This design was run with modified .lib files in place of the original ASAP7 PDK's. Gate delays, capacitances and power were changed (see the excerpt below), so these are not the results of the original ASAP7. The PDK's .lef, .gds and wire RC files are unchanged.

**src/rtl/stage_ic_pkg.sv**
```systemverilog
// Shared types for the complete stage: execute-to-complete packet, queue entry, CDB and ROB packets.
// Optional same-cycle bypass in stage_ic is enabled by defining IC_BYPASS_EN.
package stage_ic_pkg;

    localparam int IC_DEPTH_DEF = 4;
    localparam int PHYS_REG_W   = 6;
    localparam int ROB_IDX_W    = 5;
    localparam int XLEN         = 32;

    typedef struct packed {
        logic                  valid;
        logic [PHYS_REG_W-1:0] phys_reg;
    } PHYS_TAG;

    typedef struct packed {
        PHYS_TAG tag;
        logic    valid;
    } CDB_PACKET;

    typedef struct packed {
        logic [ROB_IDX_W-1:0] rob_idx;
        logic                 complete;
        logic                 take_branch;
        logic [XLEN-1:0]      branch_target;
        logic                 halt;
        logic                 illegal;
    } IC_ROB_PACKET;

    typedef struct packed {
        logic                 valid;
        PHYS_TAG              dest_tag;
        logic [ROB_IDX_W-1:0] rob_idx;
        logic [XLEN-1:0]      result;
        logic [XLEN-1:0]      npc;
        logic                 take_branch;
        logic                 halt;
        logic                 illegal;
    } EX_IC_PACKET;

    typedef struct packed {
        PHYS_TAG              dest_tag;
        logic [ROB_IDX_W-1:0] rob_idx;
        logic [XLEN-1:0]      result;
        logic [XLEN-1:0]      npc;
        logic                 take_branch;
        logic                 halt;
        logic                 illegal;
    } IC_ENTRY;

    function automatic logic [XLEN-1:0] resolve_target(input IC_ENTRY e);
        return e.take_branch ? e.result : e.npc;
    endfunction

    // Illegal results and writes to p0 must never wake consumers.
    function automatic logic drives_cdb(input IC_ENTRY e);
        return e.dest_tag.valid && (e.dest_tag.phys_reg != '0) && !e.illegal;
    endfunction

endpackage

```
**src/rtl/stage_ic_queue.sv**
```systemverilog
// In-order circular completion buffer with push, pop, clear, occupancy count and a head read port.
module ic_queue
    import stage_ic_pkg::*;
#(
    parameter int DEPTH = IC_DEPTH_DEF,
    localparam int PTR_W = $clog2(DEPTH),
    localparam int CNT_W = PTR_W + 1
) (
    input  logic             clock,
    input  logic             reset,
    input  logic             clear,
    input  logic             push,
    input  IC_ENTRY          push_data,
    input  logic             pop,
    output IC_ENTRY          head_data,
    output logic [CNT_W-1:0] count
);

    localparam logic [CNT_W-1:0] FULL_CNT = CNT_W'(DEPTH);

    IC_ENTRY          mem_q [DEPTH];
    IC_ENTRY          mem_d [DEPTH];
    logic [PTR_W-1:0] head_q, head_d;
    logic [PTR_W-1:0] tail_q, tail_d;
    logic [CNT_W-1:0] count_q, count_d;
    logic             push_ok_s;
    logic             pop_ok_s;

    // Next-state for pointers, count and storage; clear wins over push and pop.
    always_comb begin
        mem_d     = mem_q;
        head_d    = head_q;
        tail_d    = tail_q;
        count_d   = count_q;
        push_ok_s = push && (count_q != FULL_CNT);
        pop_ok_s  = pop && (count_q != '0);
        if (clear) begin
            head_d  = '0;
            tail_d  = '0;
            count_d = '0;
        end else begin
            if (push_ok_s) begin
                mem_d[tail_q] = push_data;
                tail_d        = tail_q + 1'b1;
            end else begin
                tail_d = tail_q;
            end
            if (pop_ok_s) begin
                head_d = head_q + 1'b1;
            end else begin
                head_d = head_q;
            end
            case ({push_ok_s, pop_ok_s})
                2'b10:   count_d = count_q + 1'b1;
                2'b01:   count_d = count_q - 1'b1;
                default: count_d = count_q;
            endcase
        end
    end

    // State register; reset also scrubs stored entries.
    always_ff @(posedge clock) begin
        if (reset) begin
            mem_q   <= '{default: '0};
            head_q  <= '0;
            tail_q  <= '0;
            count_q <= '0;
        end else begin
            mem_q   <= mem_d;
            head_q  <= head_d;
            tail_q  <= tail_d;
            count_q <= count_d;
        end
    end

    assign head_data = mem_q[head_q];
    assign count     = count_q;

endmodule

```
**src/rtl/stage_ic.sv**
```systemverilog
// Complete stage: queues execute results in order and drains one per cycle to the CDB and ROB.
// Define IC_BYPASS_EN to present a result in its arrival cycle when the queue is empty.
module stage_ic
    import stage_ic_pkg::*;
#(
    parameter int IC_DEPTH = IC_DEPTH_DEF,
    localparam int CNT_W = $clog2(IC_DEPTH) + 1
) (
    input  logic             clock,
    input  logic             reset,
    input  EX_IC_PACKET      ex_ic_packet,
    input  logic             squash,
    input  logic             rob_stall,
    output logic             ic_ready,
    output CDB_PACKET        ic_cdb_packet,
    output IC_ROB_PACKET     ic_rob_packet,
    output logic [CNT_W-1:0] ic_count
);

    localparam logic [CNT_W-1:0] FULL_CNT = CNT_W'(IC_DEPTH);

    IC_ENTRY          in_entry_s;
    IC_ENTRY          head_entry_s;
    IC_ENTRY          sel_entry_s;
    logic [CNT_W-1:0] count_s;
    logic             flush_s;
    logic             not_empty_s;
    logic             bypass_s;
    logic             push_s;
    logic             pop_s;
    logic             present_s;

    ic_queue #(.DEPTH(IC_DEPTH)) u_queue (
        .clock     (clock),
        .reset     (reset),
        .clear     (squash),
        .push      (push_s),
        .push_data (in_entry_s),
        .pop       (pop_s),
        .head_data (head_entry_s),
        .count     (count_s)
    );

    // Entry packing and push/pop/bypass qualification; ready ignores a same-cycle pop.
    always_comb begin
        in_entry_s.dest_tag    = ex_ic_packet.dest_tag;
        in_entry_s.rob_idx     = ex_ic_packet.rob_idx;
        in_entry_s.result      = ex_ic_packet.result;
        in_entry_s.npc         = ex_ic_packet.npc;
        in_entry_s.take_branch = ex_ic_packet.take_branch;
        in_entry_s.halt        = ex_ic_packet.halt;
        in_entry_s.illegal     = ex_ic_packet.illegal;

        flush_s     = squash || reset;
        not_empty_s = (count_s != '0);
        ic_ready    = (count_s < FULL_CNT);
`ifdef IC_BYPASS_EN
        bypass_s    = !not_empty_s && ex_ic_packet.valid && !rob_stall && !flush_s;
`else
        bypass_s    = 1'b0;
`endif
        push_s      = ex_ic_packet.valid && ic_ready && !flush_s && !bypass_s;
        pop_s       = not_empty_s && !rob_stall && !flush_s;
        present_s   = pop_s || bypass_s;
        sel_entry_s = bypass_s ? in_entry_s : head_entry_s;
        ic_count    = count_s;
    end

    // Head (or bypassed) presentation; everything reads zero when nothing completes.
    always_comb begin
        ic_cdb_packet = '0;
        ic_rob_packet = '0;
        if (present_s) begin
            ic_rob_packet.rob_idx       = sel_entry_s.rob_idx;
            ic_rob_packet.complete      = 1'b1;
            ic_rob_packet.take_branch   = sel_entry_s.take_branch;
            ic_rob_packet.branch_target = resolve_target(sel_entry_s);
            ic_rob_packet.halt          = sel_entry_s.halt;
            ic_rob_packet.illegal       = sel_entry_s.illegal;
            ic_cdb_packet.tag           = sel_entry_s.dest_tag;
            ic_cdb_packet.valid         = drives_cdb(sel_entry_s);
        end else begin
            ic_cdb_packet = '0;
            ic_rob_packet = '0;
        end
    end

endmodule
```
**config.mk**
```make
export PLATFORM = asap7
export DESIGN_NAME = stage_ic
export DESIGN_NICKNAME = d
export VERILOG_FILES = /design/src/rtl/stage_ic_pkg.sv /design/src/rtl/stage_ic_queue.sv /design/src/rtl/stage_ic.sv
export SDC_FILE = /design/constraint.sdc
export NUM_CORES = 1
export LEC_CHECK = 0
export CAP_MARGIN = 0
export CORE_MARGIN = 1
export CORE_UTILIZATION = 68
export CORNER = TC
export CTS_CLUSTER_DIAMETER = 15
export DETAILED_ROUTE_END_ITERATION = 10
export DONT_BUFFER_PORTS = 1
export GPL_ROUTABILITY_DRIVEN = 1
export PLACE_DENSITY_LB_ADDON = 0.08
export SYNTH_ARGS = -nofsm -noshare
export SYNTH_HDL_FRONTEND = slang
export SYNTH_SLANG_ARGS = --single-unit
export TC_NLDM_LIB_FILES = /design/modified/asap7sc7p5t_AO_RVT_TT_nldm_211120.lib /design/modified/asap7sc7p5t_INVBUF_RVT_TT_nldm_220122.lib /design/modified/asap7sc7p5t_OA_RVT_TT_nldm_211120.lib /design/modified/asap7sc7p5t_SIMPLE_RVT_TT_nldm_211120.lib /design/modified/asap7sc7p5t_SEQ_RVT_TT_nldm_220123.lib
```
**constraint.sdc**
```tcl
# times in ps, capacitances in fF
create_clock -name clock -period 870 [get_ports clock]
set_input_delay 261 -clock clock [delete_from_list [all_inputs] [get_ports clock]]
set_output_delay 261 -clock clock [all_outputs]
set_load 2 [all_outputs]
```
**asap7_excerpts/config.mk**
```make
# From asap7/config.mk (excerpt)
# The design's config.mk overrides what is set with ?=.
export DONT_USE_CELLS          = *x1p*_ASAP7* *xp*_ASAP7*
export DONT_USE_CELLS          += SDF* ICG*
export PLACE_DENSITY ?= 0.60
export MIN_ROUTING_LAYER       ?= M2
export MIN_CLK_ROUTING_LAYER   ?= M4
export MAX_ROUTING_LAYER       ?= M7
```
**asap7_excerpts/tech.lef**
```lef
# From asap7/lef/asap7_tech_1x_201209.lef (excerpt)
LAYER M2
  TYPE ROUTING ;
  DIRECTION HORIZONTAL ;
  WIDTH 0.018 ;
  PITCH 0.045 0.036 ;
END M2
LAYER M3
  TYPE ROUTING ;
  DIRECTION VERTICAL ;
  PITCH 0.036 ;
  WIDTH 0.018 ;
END M3
LAYER M4
  TYPE ROUTING ;
  DIRECTION HORIZONTAL ;
  PITCH 0.048 ;
  WIDTH 0.024 ;
END M4
LAYER M5
  TYPE ROUTING ;
  DIRECTION VERTICAL ;
  PITCH 0.048 ;
  WIDTH 0.024 ;
END M5
LAYER M6
  TYPE ROUTING ;
  DIRECTION HORIZONTAL ;
  PITCH 0.064 ;
  WIDTH 0.032 ;
END M6
LAYER M7
  TYPE ROUTING ;
  DIRECTION VERTICAL ;
  PITCH 0.064 ;
  WIDTH 0.032 ;
  TYPE ROUTING ;
  DIRECTION VERTICAL ;
END M7
# From asap7/lef/asap7sc7p5t_28_R_1x_220121a.lef (excerpt)
SITE asap7sc7p5t
  CLASS CORE ;
  SIZE 0.054 BY 0.270 ;
END asap7sc7p5t
```
**asap7_excerpts/setRC.tcl**
```tcl
# From asap7/setRC.tcl (excerpt)
# Resistance in kohm and capacitance in fF, per um of wire. Final timing uses extracted values instead.
set_layer_rc -layer M2 -resistance 4.62311E-02 -capacitance 1.84542E-01
set_layer_rc -layer M3 -resistance 3.63251E-02 -capacitance 1.53955E-01
set_layer_rc -layer M4 -resistance 2.03083E-02 -capacitance 1.89434E-01
set_layer_rc -layer M5 -resistance 1.93005E-02 -capacitance 1.71593E-01
set_layer_rc -layer M6 -resistance 1.18619E-02 -capacitance 1.76146E-01
set_layer_rc -layer M7 -resistance 1.25311E-02 -capacitance 1.47030E-01
set_wire_rc -signal -resistance 3.23151E-02 -capacitance 1.73323E-01
set_wire_rc -clock -resistance 5.13971E-02 -capacitance 1.44549E-01
```
**asap7_excerpts/modified/cells.lib**
```liberty
/* modified .lib: these are not the original PDK's values */
/* Excerpt of the modified library that the flow read. Cells: for some kinds of gate, the type with
   the most instances after synthesis. It also covers part of the worst setup path after layout.
   Delay tables are given for some arcs of that path, cut to the rows and columns near its slews and
   loads. Where several tables fit an arc's edges, the slowest sets its delay; tables that set no
   delay on this path are left out. The other tables are samples, cut to their first index points.
   Units and nominal conditions, the same in each file, are given once. Other cells, attributes and
   tables are omitted. */
/* /design/modified/asap7sc7p5t_AO_RVT_TT_nldm_211120.lib (modified) */
library (asap7sc7p5t_AO_RVT_TT_nldm_211120) {
  delay_model : table_lookup;
  capacitive_load_unit (1,ff);
  leakage_power_unit : "1pW";
  time_unit : "1ps";
  voltage_unit : "1V";
  input_threshold_pct_fall : 50;
  input_threshold_pct_rise : 50;
  nom_voltage : 0.7;
  output_threshold_pct_fall : 50;
  output_threshold_pct_rise : 50;
  slew_lower_threshold_pct_fall : 10;
  slew_lower_threshold_pct_rise : 10;
  slew_upper_threshold_pct_fall : 90;
  slew_upper_threshold_pct_rise : 90;
  lu_table_template (delay_template_7x7_x1) {
    variable_1 : input_net_transition;
    variable_2 : total_output_net_capacitance;
  }
  cell (AO21x1_ASAP7_75t_R) {
    area : 0.08748;
    leakage_power () {
      value : 322.746;
    }
    pin (Y) {
      direction : output;
      function : "(A1 * A2) + (B)";
      timing () {
        related_pin : "A1";
        timing_sense : positive_unate;
        timing_type : combinational;
        cell_rise (delay_template_7x7_x1) {
          index_1 ("5, 10");
          index_2 ("0.72, 1.44, 2.88");
          values ( \
            "27.5987, 33.0157, 42.8588", \
            "29.4326, 34.8469, 44.681" \
          );
        }
      }
    }
    pin (A1) {
      direction : input;
      capacitance : 0.44482;
    }
    pin (A2) {
      direction : input;
      capacitance : 0.456016;
    }
    pin (B) {
      direction : input;
      capacitance : 0.45659;
    }
  }
}
/* /design/modified/asap7sc7p5t_INVBUF_RVT_TT_nldm_220122.lib (modified) */
library (asap7sc7p5t_INVBUF_RVT_TT_nldm_211120) {
  lu_table_template (delay_template_7x7_x1) {
    variable_1 : input_net_transition;
    variable_2 : total_output_net_capacitance;
  }
  cell (BUFx10_ASAP7_75t_R) {
    area : 0.20412;
    pin (Y) {
      direction : output;
      function : "A";
      timing () {
        related_pin : "A";
        timing_sense : positive_unate;
        timing_type : combinational;
        cell_fall (delay_template_7x7_x1) {
          index_1 ("10, 20, 40");
          index_2 ("46.08, 92.16, 184.32");
          values ( \
            "53.7863, 75.1375, 117.038", \
            "58.7378, 80.1051, 121.986", \
            "68.1664, 89.5744, 131.35" \
          );
        }
      }
    }
    pin (A) {
      direction : input;
      capacitance : 1.23108;
    }
  }
  cell (BUFx2_ASAP7_75t_R) {
    area : 0.0729;
    leakage_power () {
      value : 372.443;
    }
    pin (Y) {
      direction : output;
      function : "A";
    }
    pin (A) {
      direction : input;
      capacitance : 0.544965;
    }
  }
  cell (BUFx6f_ASAP7_75t_R) {
    area : 0.1458;
    pin (Y) {
      direction : output;
      function : "A";
      timing () {
        related_pin : "A";
        timing_sense : positive_unate;
        timing_type : combinational;
        cell_fall (delay_template_7x7_x1) {
          index_1 ("20, 40");
          index_2 ("5.76, 11.52");
          values ( \
            "31.6965, 36.783", \
            "39.9631, 45.2263" \
          );
        }
      }
    }
    pin (A) {
      direction : input;
      capacitance : 1.22693;
    }
  }
  cell (INVx1_ASAP7_75t_R) {
    area : 0.04374;
    leakage_power () {
      value : 85.9468;
    }
    pin (Y) {
      direction : output;
      function : "!A";
      timing () {
        related_pin : "A";
        timing_sense : negative_unate;
        timing_type : combinational;
        cell_rise (delay_template_7x7_x1) {
          index_1 ("5, 10");
          index_2 ("0.72, 1.44");
          values ( \
            "12.8473, 18.3047", \
            "16.1808, 21.6056" \
          );
        }
      }
    }
    pin (A) {
      direction : input;
      capacitance : 0.533138;
    }
  }
}
/* /design/modified/asap7sc7p5t_OA_RVT_TT_nldm_211120.lib (modified) */
library (asap7sc7p5t_OA_RVT_TT_nldm_211120) {
  lu_table_template (delay_template_7x7_x1) {
    variable_1 : input_net_transition;
    variable_2 : total_output_net_capacitance;
  }
  power_lut_template (power_template_7x7_x1) {
    variable_1 : input_transition_time;
    variable_2 : total_output_net_capacitance;
  }
  cell (OA211x2_ASAP7_75t_R) {
    area : 0.11664;
    leakage_power () {
      value : 277.281;
    }
    pin (Y) {
      direction : output;
      function : "(A1 * B * C) + (A2 * B * C)";
      timing () {
        related_pin : "A2";
        timing_sense : positive_unate;
        timing_type : combinational;
        cell_fall (delay_template_7x7_x1) {
          index_1 ("80, 160, 320");
          index_2 ("1.44, 2.88, 5.76");
          values ( \
            "95.9294, 103.319, 115.079", \
            "123.313, 131.306, 143.671", \
            "162.71, 171.293, 184.831" \
          );
        }
      }
      timing () {
        related_pin : "B";
        timing_sense : positive_unate;
        timing_type : combinational;
        when : "(A1 * A2 * C)";
        cell_fall (delay_template_7x7_x1) {
          index_1 ("20, 40, 80");
          index_2 ("1.44, 2.88, 5.76");
          values ( \
            "72.2444, 79.4862, 91.0665", \
            "85.91, 93.056, 104.728", \
            "110.984, 118.328, 129.951" \
          );
        }
      }
      internal_power () {
        related_pin : "C";
        when : "(!A1 * A2 * B)";
        rise_power (power_template_7x7_x1) {
          index_1 ("5, 10, 20");
          index_2 ("1.44, 2.88, 5.76");
          values ( \
            "0.0985235, 0.10176, 0.105895", \
            "0.0974916, 0.100801, 0.10522", \
            "0.0967567, 0.099812, 0.103965" \
          );
        }
      }
    }
    pin (A1) {
      direction : input;
      capacitance : 0.575949;
    }
    pin (A2) {
      direction : input;
      capacitance : 0.609951;
    }
    pin (B) {
      direction : input;
      capacitance : 0.464698;
    }
    pin (C) {
      direction : input;
      capacitance : 0.477256;
    }
  }
}
/* /design/modified/asap7sc7p5t_SIMPLE_RVT_TT_nldm_211120.lib (modified) */
library (asap7sc7p5t_SIMPLE_RVT_TT_nldm_211120) {
  lu_table_template (delay_template_7x7_x1) {
    variable_1 : input_net_transition;
    variable_2 : total_output_net_capacitance;
  }
  power_lut_template (power_template_7x7_x1) {
    variable_1 : input_transition_time;
    variable_2 : total_output_net_capacitance;
  }
  cell (AND2x2_ASAP7_75t_R) {
    area : 0.08748;
    leakage_power () {
      value : 241.155;
    }
    pin (Y) {
      direction : output;
      function : "(A * B)";
      timing () {
        related_pin : "A";
        timing_sense : positive_unate;
        timing_type : combinational;
        cell_rise (delay_template_7x7_x1) {
          index_1 ("5, 10");
          index_2 ("1.44, 2.88");
          values ( \
            "32.3756, 38.3457", \
            "34.3938, 40.3458" \
          );
        }
      }
    }
    pin (A) {
      direction : input;
      capacitance : 0.454326;
    }
    pin (B) {
      direction : input;
      capacitance : 0.494743;
    }
  }
  cell (NAND2x1_ASAP7_75t_R) {
    area : 0.08748;
    leakage_power () {
      value : 142.327;
    }
    pin (Y) {
      direction : output;
      function : "(!A) + (!B)";
      timing () {
        related_pin : "A";
        timing_sense : negative_unate;
        timing_type : combinational;
        cell_rise (delay_template_7x7_x1) {
          index_1 ("5, 10");
          index_2 ("0.72, 1.44, 2.88");
          values ( \
            "13.0751, 16.81, 24.0947", \
            "15.2365, 19.094, 26.3544" \
          );
        }
      }
      internal_power () {
        related_pin : "B";
        rise_power (power_template_7x7_x1) {
          index_1 ("5, 10, 20");
          index_2 ("0.72, 1.44");
          values ( \
            "0.0969475, 0.100804", \
            "0.0931335, 0.096155", \
            "0.0893605, 0.0916595" \
          );
        }
      }
    }
    pin (A) {
      direction : input;
      capacitance : 1.19812;
    }
    pin (B) {
      direction : input;
      capacitance : 1.1983;
    }
  }
  cell (NOR2x1_ASAP7_75t_R) {
    area : 0.08748;
    leakage_power () {
      value : 163.305;
    }
    pin (Y) {
      direction : output;
      function : "(!A * !B)";
      timing () {
        related_pin : "A";
        timing_sense : negative_unate;
        timing_type : combinational;
        cell_rise (delay_template_7x7_x1) {
          index_1 ("5, 10");
          index_2 ("0.72, 1.44, 2.88");
          values ( \
            "14.6239, 19.0447, 27.7537", \
            "16.9931, 21.4488, 30.2031" \
          );
        }
      }
    }
    pin (A) {
      direction : input;
      capacitance : 1.21165;
    }
    pin (B) {
      direction : input;
      capacitance : 1.23079;
    }
  }
  cell (OR3x1_ASAP7_75t_R) {
    area : 0.08748;
    leakage_power () {
      value : 232.148;
    }
    pin (Y) {
      direction : output;
      function : "(A) + (B) + (C)";
      timing () {
        related_pin : "B";
        timing_sense : positive_unate;
        timing_type : combinational;
        cell_fall (delay_template_7x7_x1) {
          index_1 ("20, 40");
          index_2 ("1.44, 2.88");
          values ( \
            "35.2443, 41.2974", \
            "39.8587, 45.9615" \
          );
        }
      }
    }
    pin (A) {
      direction : input;
      capacitance : 0.615169;
    }
    pin (B) {
      direction : input;
      capacitance : 0.575184;
    }
    pin (C) {
      direction : input;
      capacitance : 0.575482;
    }
  }
  cell (XNOR2x2_ASAP7_75t_R) {
    area : 0.16038;
    leakage_power () {
      value : 529.843;
    }
    pin (Y) {
      direction : output;
      function : "(A * B) + (!A * !B)";
      timing () {
        related_pin : "A";
        timing_sense : positive_unate;
        timing_type : combinational;
        when : "B";
        cell_rise (delay_template_7x7_x1) {
          index_1 ("5, 10, 20");
          index_2 ("1.44, 2.88, 5.76");
          values ( \
            "22.5675, 26.3761, 32.9167", \
            "23.7574, 27.5655, 34.1074", \
            "26.0743, 29.8697, 36.3873" \
          );
        }
      }
    }
    pin (A) {
      direction : input;
      capacitance : 0.972655;
    }
    pin (B) {
      direction : input;
      capacitance : 0.940348;
    }
  }
}
/* /design/modified/asap7sc7p5t_SEQ_RVT_TT_nldm_220123.lib (modified) */
library (asap7sc7p5t_SEQ_RVT_TT_nldm_220123) {
  lu_table_template (delay_template_7x7) {
    variable_1 : input_net_transition;
    variable_2 : total_output_net_capacitance;
  }
  power_lut_template (passive_power_template_7x1) {
    variable_1 : input_transition_time;
  }
  cell (DFFHQNx1_ASAP7_75t_R) {
    area : 0.2916;
    leakage_power () {
      value : 317.037;
    }
    pin (QN) {
      direction : output;
      function : "IQN";
    }
    pin (CLK) {
      direction : input;
      capacitance : 0.555441;
      internal_power () {
        when : "(!D * !QN)";
        fall_power (passive_power_template_7x1) {
          index_1 ("5, 10, 20");
          values ( \
            "0.52793, 0.524773, 0.519346" \
          );
        }
      }
    }
    pin (D) {
      direction : input;
      capacitance : 0.653822;
    }
    ff (IQN,IQNN) {
      clocked_on : "CLK";
      next_state : "!D";
    }
  }
  cell (DFFHQNx3_ASAP7_75t_R) {
    area : 0.32076;
    pin (QN) {
      direction : output;
      function : "IQN";
      timing () {
        related_pin : "CLK";
        timing_sense : non_unate;
        timing_type : rising_edge;
        cell_fall (delay_template_7x7) {
          index_1 ("10, 20, 40");
          index_2 ("1.44, 2.88");
          values ( \
            "76.1531, 81.7198", \
            "79.9104, 85.481", \
            "86.3426, 91.9126" \
          );
        }
      }
    }
    pin (CLK) {
      direction : input;
      capacitance : 0.556057;
    }
    pin (D) {
      direction : input;
      capacitance : 0.653656;
    }
    ff (IQN,IQNN) {
      clocked_on : "CLK";
      next_state : "!D";
    }
  }
}
```
(results with the modified .lib)
# Cells and area after synthesis, for the excerpt's cell types

Cells by type:

| cell                          | count | total area (µm²) |
|---|---|---|
| OA211x2                       | 472   | 55.054 |
| NAND2x1                       | 399   | 34.905 |
| DFFHQNx1                      | 323   | 94.187 |
| INVx1                         | 161   | 7.042 |
| BUFx2                         | 122   | 8.894 |
| AO21x1                        | 109   | 9.535 |
| OR3x1                         | 37    | 3.237 |
| NOR2x1                        | 36    | 3.149 |
| AND2x2                        | 6     | 0.525 |
| XNOR2x2                       | 3     | 0.481 |
| BUFx6f                        | 1     | 0.146 |
| types not in the excerpt (16) | 90    | 8.908 |
| all cells                     | 1759  | 226.063 |

# Worst setup path after layout, arc by arc

With extracted wires. A load is pins plus wire; the timer also models wire resistance, so a delay can differ from the table's value at that load.

Kind: reg-to-output
Clock arrival at the launching flip-flop: 137.5 ps

Arc by arc:

| cell     | arc       | edge in and out | input wire delay (ps) | slew at the input (ps) | output load (fF) | cell delay (ps) |
|---|---|---|---|---|---|---|
| DFFHQNx3 | CLK to QN | rise to fall    | 0.0                   | 21.0                   | 2.13             | 82.8 |
| BUFx6f   | A to Y    | fall to fall    | 0.2                   | 32.8                   | 8.46             | 38.6 |
| BUFx10   | A to Y    | fall to fall    | 2.4                   | 22.9                   | 83.92            | 51.6 |
| OA211x2  | A2 to Y   | fall to fall    | 73.2                  | 238.8                  | 0.65             | 138.2 |
| OR3x1    | B to Y    | fall to fall    | 0.0                   | 33.6                   | 1.99             | 40.5 |
| OA211x2  | B to Y    | fall to fall    | 0.5                   | 21.9                   | 2.50             | 78.8 |

Arrival time: 644.6 ps
Required time: 609.0 ps
Setup slack: -35.6 ps

(results with the modified .lib)
==> impl_metrics.py <==
metrics = {
    "floorplan": {
        "num_rows": 67,
        "io_pins": 137,
        "die_h_um": 20.2,
        "fp.coreArea_sq_um": 329,
        "start_util_pct": 68.7,
        "die-width_um": 20.2,
        "die-area_sq_um": 409,
    },
    "setup_path": {
        "ff2ff_setup_slack_ps": 282,
        "critical_path.cell_chain": "BUFx6f -> BUFx10 -> OA211x2 -> OR3x1 -> OA211x2",
        "cp-end-kind": "output pin",
        "arrival_ps": 645,
        "worst-path-stages": 5,
        "worstPathMaxFanout": 84,
        "crit_top_cell": "OA211x2",
        "crit_buf_inv": 2,
        "startpoint_type": "flop",
        "path_delay_family": "compound AO/OA/AOI/OAI gates",
        "path_class": "reg2out",
        "required_ps": 609,
        "worstRegToRegCells": 4,
        "slowest_stage": "OA211x2",
        "cpPeakStageDelay_ps": 138,
    },
    "detailed_routing": {
        "wl_um": 4530,
        "wl_m2_um": 1620,
        "viasPerCell": 8.45,
        "route.detailed.drc": 0,
        "detail-route-antenna-nets": 0,
        "post_drt_wl_per_cell_um": 2.46,
        "route.m3.wl_um": 2080,
        "highest-signal-layer": "M5",
        "drt_iter0_markers": 504,
        "num_vias": 15600,
        "firstDrtPassIters": 4,
        "wl_m4_um": 664,
    },
    "pwr": {
        "powerDensity_mw_per_mm2": 3340,
        "ir_worst_vdd_mv": 1.26,
        "p_leak_nw": 421,
        "power_uw": 776,
    },
    "layout": {
        "final_common_cell": "OA211x2",
        "n_antenna_cell": 0,
        "finalNetCount": 1758,
        "fillers": 1669,
        "drive_gt1_share_pct": 36.8,
        "area.growth.synth_to_final_pct": 2.86,
        "most-common-layout-cells": "OA211x2 (472), NAND2x1 (399), DFFHQNx1 (321), INVx1 (160), AO21x1 (108)",
    },
    "grt": {
        "grt_pass1_vias": 13600,
        "grt_max_degree": 117,
        "grtUsageTotal_pct": 12.9,
        "grt_pass1_wl_um": 6980,
        "overflow": 0,
    },
    "synthesis": {
        "syn_nets": 1843,
        "ys_warn_count": 1,
        "synth-seq-cells": 323,
        "synth_top_cell_area_share_pct": 41.7,
        "async_flop_share_pct": 0,
        "synth_ff_type": "DFFHQNx1",
        "yosysTopAreaCell": "DFFHQNx1",
        "synth_cells": 1759,
        "synth.yosys.seq_area_share_pct": 41.7,
        "synth.area.top_cells": "DFFHQNx1 (42%), OA211x2 (24%), NAND2x1 (15%)",
        "synth_cell_types": 27,
        "synthesis.area_sq_um": 226,
        "avgSynthCellArea_sq_um": 0.129,
    },
    "timing": {
        "worst_pin_slew_ps": 256,
        "setup_tns_ps": -200,
        "grt_setup_unrepaired": "true",
        "worst_slack_ps": -35.6,
        "hold_ws_ps": 93.6,
        "finalSetupViolCount": 10,
        "fmax_mhz": 1100,
        "max-slew-margin-rel_pct": 20.0,
        "fin_crit_ps": 906,
        "finalHoldViolCount": 0,
        "final.setup_skew_ps": 8.74,
        "fin_crit_sh_pct": 104,
        "maxSlewViolCount": 0,
    },
    "flow_run": {
        "cap_violations": 0,
    },
    "clocking": {
        "cts_tree": "done",
        "cts_root_buf": "BUFx4",
        "htreeDepth": 2,
        "clk_latency_ps": 137,
        "clockBufferDepth": 3,
        "cts.sinks": 323,
        "clk_pin_slew_ps": 22,
        "cts_made_buffers": 42,
    },
    "placed_design": {
        "place_ws_ps": 100,
        "place_hpwl_um": 2700,
        "io_buffer_count": 0,
        "globalplace.congestion": 0.564,
    },
    "outcome": {
        "violations": "setup timing",
        "status": "finished, violations left",
    },
    "hold_path": {
        "whs_path_depth": 2,
        "hold_class": "reg2reg",
    },
}
## flip-flops by register name, summed over array words and instances, names as in the netlist
| register | cells |
|---|---|
| u_queue.mem_q | 316 |
| u_queue.count | 3 |
| u_queue.head_q | 2 |
| u_queue.tail_q | 2 |
## metrics by stage
stage | instances | utilization, % | cell area [sq um]
global route | 1841 | 70.6 | 233
CTS | 1833 | 70.3 | 232
global placement | 1754 | 67.1 | 221
detailed placement | 1754 | 67.1 | 221
floorplan | 1759 | - | 226
finish | 1841 | 70.6 | 233
## metal layers
metal  vias to the layer above  track usage, %
M3                        1098            25.0
M1                        5935               -
M5                           0            3.19
M6                           0               0
M2                        8385            30.0
M7                           -               0
M4                         136            5.11
## logic make-up (layout without fill, tap and decap cells)
logic type | Yosys count | after routing | synth area share [%]
AO/OA/AOI/OAI | 603 | 604 | 29.6
AND/OR/NAND/NOR | 494 | 494 | 19.3
buffers and inverters | 336 | 283 | 9.24
XOR/XNOR | 3 | 3 | 0.213
flip-flops | 323 | 323 | 41.7
## final timing paths
check / startpoint / endpoint
worst max-delay path: u_queue.head_q[0] / ic_rob_packet[23]
worst min-delay path: u_queue.count[1] / u_queue.count[1]
worst max register to register: u_queue.count[2] / u_queue.mem_q[252]
worst min register to register: u_queue.count[1] / u_queue.count[1]
## cells in the mapped netlist (3+ instances only)
cell type / number
OA211x2: 472
NAND2x1: 399
DFFHQNx1: 323
INVx1: 161
BUFx2: 122
AO21x1: 109
OR3x1: 37
BUFx3: 36
NOR2x1: 36
OA21x2: 16
BUFx4f: 12
AND2x2: 6
AND3x1: 4
AOI21x1: 3
OAI21x1: 3
OR4x1: 3
XNOR2x2: 3
## worst reg2reg max path: stages, from the launching register on
cell and delay [ps]:
DFFHQNx1 89, AND4x1 159, NAND2x2 105, BUFx6f 94
OA211x2 130
## area by class of cell
class | instances | area, sq um | area share (%)
flip-flops and latches | 323 | 94.2 | 40.5
repair buffers | 41 | 5.61 | 2.41
inverters | 165 | 7.38 | 3.17
clock inverters | 18 | 1.34 | 0.577
well taps | 134 | 3.91 | 1.68
multi-input cells | 1101 | 111 | 47.8
clock buffers | 59 | 8.94 | 3.84
## power breakdown
| part | internal, mW | total [mW] | switching [mW] |
|---|---|---|---|
| clock | 0.147 | 0.323 | 0.176 |
| sequential | 0.410 | 0.414 | 0.00450 |
| combinational | 0.0141 | 0.0384 | 0.0241 |
| total | 0.571 | 0.776 | 0.204 |
## timing repair
item,CTS,global route
pin swaps,1,14
setup endpoints to repair,32,29
resized for setup,3,8
hold buffers,0,0
setup buffers,1,6
cloned,1,2
(Power assumes the default switching activity.)
